==> src/rtl/demux4w_deser.sv <==
// Per-channel deserializer behind a 4-way bit demux; one hold word per channel, round-robin output.
// Last bit at edge N -> out_valid after N+1; out_ready=0 holds the word, a full hold register drops new words (overflow).
module demux4w_deser #(
   parameter int WIDTH = 8
) (
   input  logic             clk,
   input  logic             rst,
   input  logic             in_valid,
   input  logic [1:0]       sel,
   input  logic             in1,
   input  logic             in2,
   input  logic             in3,
   input  logic             in4,
   output logic             out_valid,
   input  logic             out_ready,
   output logic [WIDTH-1:0] out_data,
   output logic [1:0]       out_chan,
   output logic [3:0]       overflow,
   input  logic             overflow_clr
);

   localparam int CW = (WIDTH > 2) ? $clog2(WIDTH) : 1;
   localparam logic [CW-1:0] CNT_LAST = CW'(WIDTH - 1);

   typedef enum logic {IDLE, PRESENT} state_t;

   logic [WIDTH-1:0] shreg_q [4];
   logic [WIDTH-1:0] shreg_d [4];
   logic [CW-1:0]    cnt_q   [4];
   logic [CW-1:0]    cnt_d   [4];
   logic [WIDTH-1:0] hold_q  [4];
   logic [WIDTH-1:0] hold_d  [4];
   logic [3:0]       hold_full_q, hold_full_d;
   logic [3:0]       overflow_q, overflow_d;
   logic [1:0]       rr_q, rr_d;
   state_t           state_q, state_d;
   logic             out_valid_q, out_valid_d;
   logic [WIDTH-1:0] out_data_q, out_data_d;
   logic [1:0]       out_chan_q, out_chan_d;

   logic [3:0]       in_bits;
   logic             cur_bit;
   logic             drain;
   logic [WIDTH-1:0] word;
   logic             grant_vld;
   logic [1:0]       grant;
   logic [1:0]       idx;

   assign in_bits = {in4, in3, in2, in1};
   assign cur_bit = in_bits[sel];
   assign drain   = (state_q == PRESENT) && out_valid_q && out_ready;

   // Walk from the farthest offset down so the channel nearest rr is the one kept.
   always_comb begin
      grant_vld = 1'b0;
      grant     = rr_q;
      idx       = 2'd0;
      for (int i = 3; i >= 0; i--) begin
         idx = rr_q + 2'(i);
         if (hold_full_q[idx]) begin
            grant_vld = 1'b1;
            grant     = idx;
         end
      end
   end

   always_comb begin
      shreg_d     = shreg_q;
      cnt_d       = cnt_q;
      hold_d      = hold_q;
      hold_full_d = hold_full_q;
      overflow_d  = overflow_clr ? 4'b0000 : overflow_q;
      state_d     = state_q;
      rr_d        = rr_q;
      out_valid_d = out_valid_q;
      out_data_d  = out_data_q;
      out_chan_d  = out_chan_q;
      word        = shreg_q[sel];
      word[cnt_q[sel]] = cur_bit;

      case (state_q)
         IDLE: begin
            if (grant_vld) begin
               out_data_d  = hold_q[grant];
               out_chan_d  = grant;
               out_valid_d = 1'b1;
               state_d     = PRESENT;
            end
         end
         PRESENT: begin
            if (drain) begin
               hold_full_d[out_chan_q] = 1'b0;
               out_valid_d             = 1'b0;
               rr_d                    = out_chan_q + 2'd1;
               state_d                 = IDLE;
            end
         end
         default: state_d = IDLE;
      endcase

      // Completion comes after the drain so a same-edge reload keeps hold_full set.
      if (in_valid) begin
         if (cnt_q[sel] == CNT_LAST) begin
            cnt_d[sel]   = '0;
            shreg_d[sel] = '0;
            if (!hold_full_q[sel] || (drain && (out_chan_q == sel))) begin
               hold_d[sel]      = word;
               hold_full_d[sel] = 1'b1;
            end else begin
               overflow_d[sel] = 1'b1;
            end
         end else begin
            shreg_d[sel] = word;
            cnt_d[sel]   = cnt_q[sel] + CW'(1);
         end
      end
   end

   always_ff @(posedge clk or posedge rst) begin
      if (rst) begin
         for (int c = 0; c < 4; c++) begin
            shreg_q[c] <= '0;
            cnt_q[c]   <= '0;
            hold_q[c]  <= '0;
         end
         hold_full_q <= 4'b0000;
         overflow_q  <= 4'b0000;
         rr_q        <= 2'd0;
         state_q     <= IDLE;
         out_valid_q <= 1'b0;
         out_data_q  <= '0;
         out_chan_q  <= 2'd0;
      end else begin
         for (int c = 0; c < 4; c++) begin
            shreg_q[c] <= shreg_d[c];
            cnt_q[c]   <= cnt_d[c];
            hold_q[c]  <= hold_d[c];
         end
         hold_full_q <= hold_full_d;
         overflow_q  <= overflow_d;
         rr_q        <= rr_d;
         state_q     <= state_d;
         out_valid_q <= out_valid_d;
         out_data_q  <= out_data_d;
         out_chan_q  <= out_chan_d;
      end
   end

   assign out_valid = out_valid_q;
   assign out_data  = out_data_q;
   assign out_chan  = out_chan_q;
   assign overflow  = overflow_q;

endmodule

==> config.mk <==
export PLATFORM = ihp-sg13g2
export DESIGN_NAME = demux4w_deser
export DESIGN_NICKNAME = d
export VERILOG_FILES = /design/src/rtl/demux4w_deser.sv
export SDC_FILE = /design/constraint.sdc
export NUM_CORES = 1
export LEC_CHECK = 0
export BUFFER_PORTS_ARGS = -buffer_cell sg13g2_buf_2
export CAP_MARGIN = 20
export CORE_MARGIN = 25
export CORE_UTILIZATION = 50
export CTS_CLUSTER_SIZE = 6
export DETAILED_ROUTE_END_ITERATION = 8
export PLACE_DENSITY_LB_ADDON = 0.3
export SLEW_MARGIN = 10
export SYNTH_ARGS = -nofsm -noshare
export SYNTH_HDL_FRONTEND = slang
export SYNTH_SLANG_ARGS = --single-unit
==> constraint.sdc <==
create_clock -name clk -period 6 [get_ports clk]
set_input_delay 0.3 -clock clk [delete_from_list [all_inputs] [get_ports clk]]
set_output_delay 0.3 -clock clk [all_outputs]
set_load 0.1 [all_outputs]
## After elaboration in Yosys (flattened, before gate mapping)

Index checks and enable logic that the tools add are counted.

- Input bits: 11
- Output and inout bits: 15
- Register bits after elaboration: 98

- Equality and inequality tests: 4
- Reductions and logical operators: 13
- Add/subtract/negate cells: 5
- Mux-type cells: 60
- Order comparisons: 13
- Bitwise logic cells: 11

Operators by type and width:

| kind | number |
|---|---|
| $bwmux W32 | 2 |
| $mux W8 | 5 |
| $mux W4 | 9 |
| $and A32 B32 Y32 | 1 |
| $bmux W8 S2 | 2 |
| $mux W32 | 1 |
| $not A32 Y32 | 1 |
| $lt A2 B3 Y1 const B | 6 |
| $mux W1 | 17 |
| $demux W8 S2 | 1 |
| $and A12 B12 Y12 | 1 |
| $bmux W1 S2 | 6 |
| $bwmux W12 | 1 |
| $mux W12 | 1 |
| $not A12 Y12 | 1 |
| $mux W3 | 3 |
| $bwmux W8 | 1 |
| $mux W2 | 4 |
| $or A4 B4 Y4 | 2 |
| $logic_and A1 B1 Y1 | 7 |
| $bmux W3 S2 | 1 |
| $demux W3 S2 | 1 |
| $ge A3 B3 Y1 const B | 2 |
| $not A2 Y3 | 2 |
| other kinds (21) | 28 |

## Longest topological paths before layout

Gate-level depths: netlist of the first run.

- Depth after elaboration: 12
- Depth in mapped cells: 9

## Worst setup path before layout of the first run

No wires, ideal clock.

- Path kind: reg-to-reg
- Start: register out_chan_q[0], in the netlist out_chan[0]
- End: register hold_q[4] in the netlist's numbering
- Required time: 5.878 ns
- Stages on the path, launching flop included: 8
- Path buffers: 2
- Arrival: 1.343 ns
- Setup slack: 4.535 ns
- Clock period less this slack: 1.465 ns
- Cell sequence: dfrbpq_1 > buf_1 > xnor2_1 > nand3_1 > nand2_2 > nor2b_1 > buf_4 > mux2_1

- Cells in the longest elaborated chain, start to end: 4

Ends and longest elaborated chain:

| what | RTL line | source |
|---|---|---|
| start, declared | 39 | `logic [1:0] out_chan_q, out_chan_d;` |
| start signal, assigned | 145 | `out_chan_q <= out_chan_d;` |
| $eq A2 B2 Y1 | 106 | `if (!hold_full_q[sel] \|\| (drain && (out_chan_q == sel))) begin` |
| $logic_and A1 B1 Y1 | 106 |  |
| $logic_or A1 B1 Y1 | 106 |  |
| $reduce_and A3 Y1 (no source line) | -- |  |
| end signal, assigned by index | 137 | `hold_q[c] <= hold_d[c];` |
| end, declared | 31 | `logic [WIDTH-1:0] hold_q [4];` |

No other way between the ends.
A chain may end at the register's enable or synchronous reset.

## Worst setup path in the final report of the first run

- Start: input sel[1]
- End: register hold_q[4] in the netlist's numbering

- Cells in the longest elaborated chain, start to end: 10

Ends and longest elaborated chain:

| what | RTL line | source |
|---|---|---|
| start, declared | 9 | `input logic [1:0] sel,` |
| $not A2 Y3 (not written as such) | -- |  |
| $bmux W3 S2 | 79, 103 |  |
| $mux W3 (not written as such) (2 in a row) | 79, 103 |  |
| $lt A3 B4 Y1 (not written as such) or $ge A3 B1 Y1 (tied branches) | 79 | `word[cnt_q[sel]] = cur_bit;` |
| $logic_and A1 B1 Y1 (not written as such) | 79 |  |
| $mux W1 (not written as such) | 79 |  |
| $demux W1 S3 | 79 |  |
| $bwmux W8 | 79 |  |
| $bwmux W32 | 107 | `hold_d[sel] = word;` |

Several ways; a longest one is shown, not always the timed one. The select of a mux whose other input is x is not followed.

==> reports/results.ini, run 1 <==
[outcome]
outcome=finished, violations left
violations=max-fanout violations

[logic_synthesis]
muxShareOfSynthArea_pct=19.7
synthFlopType=dfrbpq_1
synth_xor_area_share_pct=1.35
yosys.area_share.simple_pct=10.8
syn-num-nets=420
synth_compound_area_share_pct=7.85
syn_area_per_cell_um2=21.1
yosysUniqueCellTypes=30
netlist_area_um2=8610
ys_ff_latch=98
syn_inst=409
synth_comb_area_leader=multiplexers
yosys_warnings=1
synth.yosys.seq_area_share_pct=55.7

[power]
power.total_mw=2.26
vdd_ir_drop_max_mv=2.28
power_density_nw_per_um2=246
leakagePower_nw=531

[worst_setup_path]
worst_setup_path_start_kind=input port
reg2reg_slack_ps=4400
endpoint_kind=register
r2r_cells=5
worstReg2RegEnd=hold_q[4]
criticalPathCategory=in2reg
arrival_ps=2260
cp_max_fo=8
worstPathRequired_ps=6220
r2r-start=cnt_q[11]

[floorplan]
dieArea_um2=32800
core_um2=16800
rows=34
ioPinCount=26
die_h_um=181
taps=0
fp.dieW_um=181
initial_core_util_pct=51.3

[hold_path]
worstHoldStart=overflow_clr
hold_end=overflow[0]
min_path_cells=3
hp-class=in2reg

[detailed_routing]
ant_nets=0
wl_um=12900
vias=3163
drc=0
first_iter_violations=260
firstDrtPassIters=4
viasPerCell=6.76
routedWlPerCell_um=27.6

[finish]
layout_commonest_cell=dfrbpq_1
syn2layout_area_growth_pct=6.83
n_antenna_cell=0
ff_latch_area_um2=4800
layout-drive-gt1-share_pct=9.62
final_nets=467
fin_util_pct=54.8
final_cell_mix=dfrbpq_1, mux2_1, nand2_1
n_fill_cell=862
final_cells=468
multi_input_area_um2=3420

[clock_network]
cts_hold_buf=0
cts_num_sinks=98
cts_setup_buffers=0
cts_resized=0
root_buffer=buf_4
cts_tree=done
clkTransAtPathRegs_ps=40
clk_latency_ps=340
cts_inserted_buffers=17
htreeDepth=4
cts_max_path_buffers=2

[sta]
setup_viol=0
slew_headroom_pct=81.8
report.final.hold_viol_count=0
fin_crit_ps=2040
slew_viol_final=0
fmax_mhz=490
tightest_slew_ps=457
rsz0062_at_grt=false
fin_skew_ps=3.12
drv_fanout=1
fin_setup_tns_ps=0
finalCritPeriodShare_pct=34.0
fin_ws_ps=3960

[placement]
hpwl_um=9660
placedCellCount=437
pre_cts_slack_ps=3600
place.gp.congestion=0.458
io_buffers=25

[global_route]
antenna_found_initial=0
grt_usage_pct=5.49
grt_pass1_vias=3331
grt_pass1_wl_um=21100
grt_max_degree=17
gr-total-overflow=0

[job]
maxCapViolCount=0

## registers in the layout, indices dropped and copies added, names as in the netlist
register	flops
cnt_q	12
hold_full_q	4
hold_q	32
out_chan	2
out_data	8
out_valid	1
overflow	4
rr_q	2
shreg_q	32
state_q	1
## routing by layer
| metal | up-vias | track usage (%) | part of all wire (%) | wire [µm] |
|---|---|---|---|---|
| Metal5 | - | 0 | 0 | 0 |
| Metal4 | 0 | 0.107 | 2.9 | 373 |
| Metal3 | 55 | 8.95 | 47 | 6000 |
| Metal2 | 1483 | 13.4 | 51 | 6520 |
| Metal1 | 1625 | - | - | - |
## critical path: stages
cell and delay, ps:
buf_2 110, buf_1 210, buf_1 280, mux4_1 320, nand3_1 220, or2_1 190
nor2b_1 370, mux2_1 250
## worst max-delay path by stage
stage	from	end	slack (ps)	cells after the start
3_5_place_dp	sel[1]	hold_q[4]	3600	8
4_1_cts	sel[1]	hold_q[1]	3970	8
5_1_grt	sel[1]	hold_q[6]	3800	8
6_report	sel[1]	hold_q[4]	3960	8
2_1_floorplan	rst	cnt_q[0]	3800	1
3_3_place_gp	sel[1]	hold_q[6]	3680	8
## report_power, final
group | switching, mW | internal, mW | total (mW)
logic | 0.347 | 0.257 | 0.604
registers | 0.0906 | 1.20 | 1.29
clock network | 0.162 | 0.208 | 0.371
## cells by family (layout without fill, tap and decap cells)
| group | after synthesis | after routing |
|---|---|---|
| buffers and inverters | 39 | 98 |
| XOR/XNOR | 8 | 8 |
| AND/OR/NAND/NOR | 114 | 114 |
| multiplexers | 79 | 79 |
| flip-flops | 98 | 98 |
| AO/OA/AOI/OAI | 71 | 71 |
## final cells by class
class                      instances  area share, %
sequential                        98           52.2
multi-input combinational        272           37.1
timing repair buffer              58           5.07
clock buffer                      17           4.26
clock inverter                    14          0.828
inverter                           9          0.532
## synthesized netlist by cell type (5+ instances only)
cell,number,share of area [%]
nor2_1,13,1.1
nand2_1,56,4.7
buf_1,14,1.2
buf_4,9,1.5
xnor2_1,7,1.2
dfrbpq_1,98,56
buf_2,5,0.53
nand2b_1,17,1.8
mux4_1,13,5.8
inv_1,9,0.57
mux2_1,66,14
a22oi_1,11,1.4
a21oi_1,12,1.3
o21ai_1,45,4.7
nor2b_1,7,0.74
nand3_1,5,0.53
## metrics by stage
step	instance area, µm²	hold slack [ps]
finish	9200	188
global route	9200	164
CTS	9200	170
detailed placement	8730	272
global placement	8730	268
floorplan	8610	260
Note: power is estimated with default switching activity, not from simulation.
==> run 2: changes to the inputs <==
==> constraint.sdc (replaced) <==
create_clock -name clk -period 2.1 [get_ports clk]
set_input_delay 0.105 -clock clk [delete_from_list [all_inputs] [get_ports clk]]
set_output_delay 0.105 -clock clk [all_outputs]
set_load 0.1 [all_outputs]
==> run 2 against run 1 <==
The run still ends with max-fanout violations unresolved; first-iteration DRC count fell by 18%; clock skew barely moved; critical path type is now reg2reg; clock power rose to 2.9 times the previous value; highest routed layer unchanged; sequential cell count did not move; largest cell class unchanged; core utilization rose by 0.34 points.
==> reports/results.ini, run 2 (same netlist as run 1, synthesis figures left out) <==
[finish]
largestRegisters=hold_q: 32 flops, shreg_q: 32 flops, cnt_q: 12 flops
syn2layout_area_growth_pct=7.48
fin_util_pct=55.2  ; +0.34 points
final_cell_mix=dfrbpq_1, mux2_1, nand2_1
n_antenna_cell=0  ; unchanged
multi_input_area_um2=3420  ; unchanged
final_nets=472  ; +1.1%
layout_commonest_cell=dfrbpq_1
n_fill_cell=879  ; +2.0%
ff_latch_area_um2=4800  ; unchanged
layout-drive-gt1-share_pct=9.73  ; +0.11 points

[global_route]
grt_use_metal4_pct=0  ; -0.11 points
top_usage_layer=Metal2
gr-total-overflow=0  ; unchanged
use_metal3_pct=9.21  ; +0.26 points
metal2_usage_pct=14.3  ; +0.89 points
grt_max_degree=17  ; unchanged
antenna_found_initial=0  ; unchanged
grt_pass1_vias=3390  ; +1.8%
grt_pass1_wl_um=22000  ; +4.5%
grt_usage_pct=5.74  ; +0.24 points

[worst_setup_path]
cp_max_fo=8  ; unchanged
crit_slowest_cell=nand2b_1
arrival_ps=1770  ; -490 ps
endpoint_kind=register
cp_cell_sequence=mux4_1 -> nand3_1 -> or2_1 -> nand2b_1 -> mux2_1
worst_setup_path_start_kind=register
criticalPathCategory=reg2reg
crit_buf_inv=0  ; -3
cpLargestDelayFamily=simple AND/OR/NAND/NOR gates
crit_path_max_incr_delay_ps=330  ; -40 ps
worstPathRequired_ps=2320  ; -3900 ps

[clock_network]
root_buffer=buf_4
cts_max_path_buffers=2  ; unchanged
clkTransAtPathRegs_ps=40  ; about the same
cts_tree=done
clk_latency_ps=340  ; about the same
cts_num_sinks=98  ; unchanged
cts_hold_buf=2  ; +2
htreeDepth=4  ; unchanged
cts_setup_buffers=0  ; unchanged
cts_resized=0  ; unchanged
cts_inserted_buffers=17  ; unchanged

[sta]
drv_fanout=1  ; unchanged
fin_crit_ps=1550
rsz0062_at_grt=false
slew_viol_final=0  ; unchanged
setup_viol=0  ; unchanged
fmax_mhz=646
fin_skew_ps=2.64  ; -0.473 ps
fin_ws_ps=552  ; -3410 ps
fin_setup_tns_ps=0  ; unchanged
hold_ws_ps=72.2  ; -116 ps
slew_headroom_pct=85.4  ; +3.6 points
tightest_slew_ps=366  ; -91.0 ps
report.final.hold_viol_count=0  ; unchanged
finalCritPeriodShare_pct=73.7

[detailed_routing]
drc=0  ; unchanged
first_iter_violations=212  ; -18%
viasPerCell=6.59  ; -2.5%
ant_nets=0  ; unchanged
firstDrtPassIters=4  ; unchanged
routedWlPerCell_um=28.0  ; +1.7%
wl_um=13300  ; +2.8%
vias=3116  ; -1.5%

[outcome]
outcome=finished, violations left
violations=max-fanout violations

[power]
power.switching_mw=1.72  ; +190%
p_int_mw=4.75  ; +190%
netSwitchingFraction_pct=26.6  ; +0.12 points
clkPwrFrac_pct=16.5  ; about the same
vdd_ir_drop_max_mv=5.82  ; +160%
power_density_nw_per_um2=700  ; +180%
leakagePower_nw=525  ; -1.1%
seq_power_share_pct=56.8  ; about the same
combPwrFrac_pct=26.8  ; about the same

[floorplan]
die_h_um=181  ; unchanged
initial_core_util_pct=51.3  ; unchanged
rows=34  ; unchanged
fp.dieW_um=181  ; unchanged
ioPinCount=26  ; unchanged
core_um2=16800  ; unchanged
taps=0  ; unchanged
dieArea_um2=32800  ; unchanged

[job]
maxCapViolCount=0  ; unchanged

[placement]
hpwl_um=10000  ; +3.5%
place.gp.congestion=0.457  ; about the same
io_buffers=25  ; unchanged
pre_cts_slack_ps=441  ; -3160 ps

[hold_path]
hp-class=in2reg

## run 2: changes by cell type in the layout (fill, tap and decap cells not counted), sizes merged
cell / change
buf: +3
dlygate4sd3: +2
## run 2: tightest hold or removal path: cells and delay by family
family / cells / cell delay (ps)
AOI/OAI and AO/OA: 1 / 80
buffers and inverters: 1 / 60
and+or+nand+nor: 1 / 130
## run 2: per-stage QoR
stage	cell area, µm²	cells	power, mW
after global routing	9260	473	6.81
after CTS	9260	473	6.51
after floorplan	8610	409	5.12
after detailed placement	8760	440	5.44
final	9260	473	6.48
after global placement	8760	440	5.39
## run 2: area by class of cell
type	instances	area share, %
clock inverter	14	0.823
clock buffer	17	4.23
multi-input combinational	272	36.9
inverter	9	0.529
sequential	98	51.9
timing repair buffer	63	5.64
## run 2: power groups by stage
stage / clock network (mW) / logic, mW / registers [mW]
2_1_floorplan: 0 / 1.23 / 3.88
3_3_place_gp: 0 / 1.70 / 3.69
3_5_place_dp: 0 / 1.73 / 3.71
4_1_cts: 1.08 / 1.75 / 3.68
5_1_grt: 1.16 / 1.92 / 3.73
6_report: 1.07 / 1.73 / 3.68
## run 2: final timing paths
path                       slack, ps  cells past startpoint           to         from
setup / recovery                 550                      5   hold_q[23]     cnt_q[8]
hold / removal                    70                      3  shreg_q[23]     in_valid
setup reg to reg                 550                      5   hold_q[23]     cnt_q[8]
hold reg to reg                  280                      2  out_data[4]  out_data[4]
max in group asynchronous       1310                      5   hold_q[11]          rst
min in group asynchronous        140                      2   hold_q[23]          rst
## run 2: layer usage
layer	wire length, µm	vias to the layer above	share of wire (%)
Metal5	0	-	0
Metal4	176	0	1.3
Metal3	5900	39	44
Metal2	7190	1445	54
Metal1	-	1632	-
==> run 3: changes to the inputs <==
==> constraint.sdc (replaced) <==
create_clock -name clk -period 1.4 [get_ports clk]
set_input_delay 0.07 -clock clk [delete_from_list [all_inputs] [get_ports clk]]
set_output_delay 0.07 -clock clk [all_outputs]
set_load 0.1 [all_outputs]
==> run 3 against run 2 <==
The flow still finishes with violations (max-fanout violations); combinational power rose by 56%; routed wire length rose by 4.4%; sequential cell count did not move; clock power rose by 51%; first-iteration DRC count fell by 12%; clock skew rose by 3.2 ps; die area did not move; global-route usage rose by 0.13 points; sequential power rose by 50%; non-clock buffer count rose by 25; sequential share of layout area fell by 1.5 points.
==> reports/results.ini, run 3 (same netlist as run 1, synthesis figures left out) <==
[detailed_routing]
wl_um=13900  ; +4.4%
routedWlPerCell_um=27.8  ; -1.0%
firstDrtPassIters=4  ; unchanged
ant_nets=0  ; unchanged
viasPerCell=6.43  ; -2.4%
first_iter_violations=187  ; -12%
vias=3210  ; +3.0%
drc=0  ; unchanged

[sta]
fin_crit_ps=1270  ; -274 ps
drv_fanout=1  ; unchanged
rsz0062_at_grt=false
fin_skew_ps=5.87  ; +3.23 ps
slew_headroom_pct=88.7  ; +3.3 points
finalCritPeriodShare_pct=91.0  ; +17 points
setup_viol=0  ; unchanged
tightest_slew_ps=284  ; -82.1 ps
fin_setup_tns_ps=0  ; unchanged
hold_ws_ps=33.4  ; -38.7 ps
report.final.hold_viol_count=0  ; unchanged
fin_ws_ps=126  ; -426 ps
slew_viol_final=0  ; unchanged
fmax_mhz=785  ; +21%

[job]
maxCapViolCount=0  ; unchanged

[global_route]
grt_usage_pct=5.86  ; +0.13 points
grt_pass1_wl_um=22200  ; +0.55%
grt_max_degree=17  ; unchanged
antenna_found_initial=0  ; unchanged
gr-total-overflow=0  ; unchanged
grt_pass1_vias=3374  ; -0.47%

[floorplan]
dieArea_um2=32800  ; unchanged
taps=0  ; unchanged
initial_core_util_pct=51.3  ; unchanged
rows=34  ; unchanged
fp.dieW_um=181  ; unchanged
core_um2=16800  ; unchanged
die_h_um=181  ; unchanged
ioPinCount=26  ; unchanged

[outcome]
violations=max-fanout violations
outcome=finished, violations left

[placement]
place.gp.congestion=0.457  ; about the same
placedCellCount=462  ; +5.0%
placed_area_um2=8990  ; +2.7%
hpwl_um=10300  ; +2.5%
pre_cts_slack_ps=31.3  ; -410 ps
io_buffers=25  ; unchanged

[clock_network]
clk_latency_ps=340  ; about the same
cts_max_path_buffers=2  ; unchanged
cts_inserted_buffers=17  ; unchanged
clkTransAtPathRegs_ps=40  ; about the same
cts_num_sinks=98  ; unchanged
htreeDepth=4  ; unchanged
root_buffer=buf_4
cts_tree=done

[finish]
n_fill_cell=876  ; -0.34%
n_antenna_cell=0  ; unchanged
final_cells=499  ; +5.5%
multi_input_area_um2=3420  ; unchanged
layout_commonest_cell=dfrbpq_1
final_nets=497  ; +5.3%
ff_latch_area_um2=4800  ; about the same
syn2layout_area_growth_pct=10.7
final_cell_mix=dfrbpq_1, mux2_1, nand2_1
largestRegisters=hold_q: 32 flops, shreg_q: 32 flops, cnt_q: 12 flops
final_area_um2=9540  ; +3.0%
layout-drive-gt1-share_pct=13.2  ; +3.5 points

[worst_setup_path]
cp_max_fo=8  ; unchanged
criticalPathCategory=reg2reg
worst_setup_path_start_kind=register
arrival_ps=1500  ; -270 ps
worstPathRequired_ps=1620  ; -700 ps
endpoint_kind=register

[power]
vdd_ir_drop_max_mv=6.78  ; +17%
power_density_nw_per_um2=1030  ; +48%
leakagePower_nw=509  ; -3.0%

[hold_path]
hp-class=in2reg

run 3: cell count changes in the layout (fill, tap and decap cells not counted):
cell,change
buf_4,+5
inv_2,+1
buf_1,+9
dfrbpq_1,-2
inv_1,-1
dfrbpq_2,+2
buf_8,+2
buf_2,+10
run 3: metal layers:
layer,global-route usage (%),routed length [µm],up-vias
Metal1,-,-,1683
Metal2,15.0,7530,1478
Metal3,9.09,6020,49
Metal4,0,307,0
Metal5,0,0,-
run 3: what timing repair did:
item / in CTS / in global routing
setup buffers: 0 / 3
hold buffers: 2 / 0
gates resized for setup: 0 / 3
hold endpoints to repair: 6 / 0
setup endpoints to repair: 0 / 46
run 3: metrics by stage:
step | utilization [%] | power, mW
2_1_floorplan | - | 7.67
3_3_place_gp | 53.6 | 8.14
3_5_place_dp | 53.6 | 8.22
4_1_cts | 56.6 | 9.84
5_1_grt | 56.8 | 10.3
6_report | 56.8 | 9.85
run 3: path summary, 6_finish.rpt:
check | to | startpoint | slack (ps) | cells past startpoint
worst max-delay path | hold_q[2] | cnt_q[0] | 130 | 7
worst min-delay path | hold_full_q[3] | in_valid | 30 | 4
worst max register to register | hold_q[2] | cnt_q[0] | 130 | 7
worst min register to register | out_data[4] | out_data[4] | 280 | 2
max in group asynchronous | hold_full_q[3] | rst | 940 | 4
min in group asynchronous | shreg_q[29] | rst | 80 | 3
run 3: area by class of cell:
cell class / count / share of cell area, %
clock buffer: 18 / 4.18
clock inverter: 14 / 0.799
inverter: 9 / 0.533
multi-input combinational: 272 / 35.8
sequential: 98 / 50.4
timing repair buffer: 88 / 8.29
run 3: critical path: stages (launching register included):
cell and delay (ps):
dfrbpq_1 200, mux4_1 250, nand3_1 110, buf_4 100, or2_1 130, nor2b_1 100
buf_8 120, mux2_1 150
run 3: where the power goes:
part | internal (mW) | total [mW] | switching [mW]
registers | 5.13 | 5.52 | 0.390
clock network | 0.902 | 1.62 | 0.720
logic | 1.18 | 2.70 | 1.52
total | 7.22 | 9.85 | 2.63
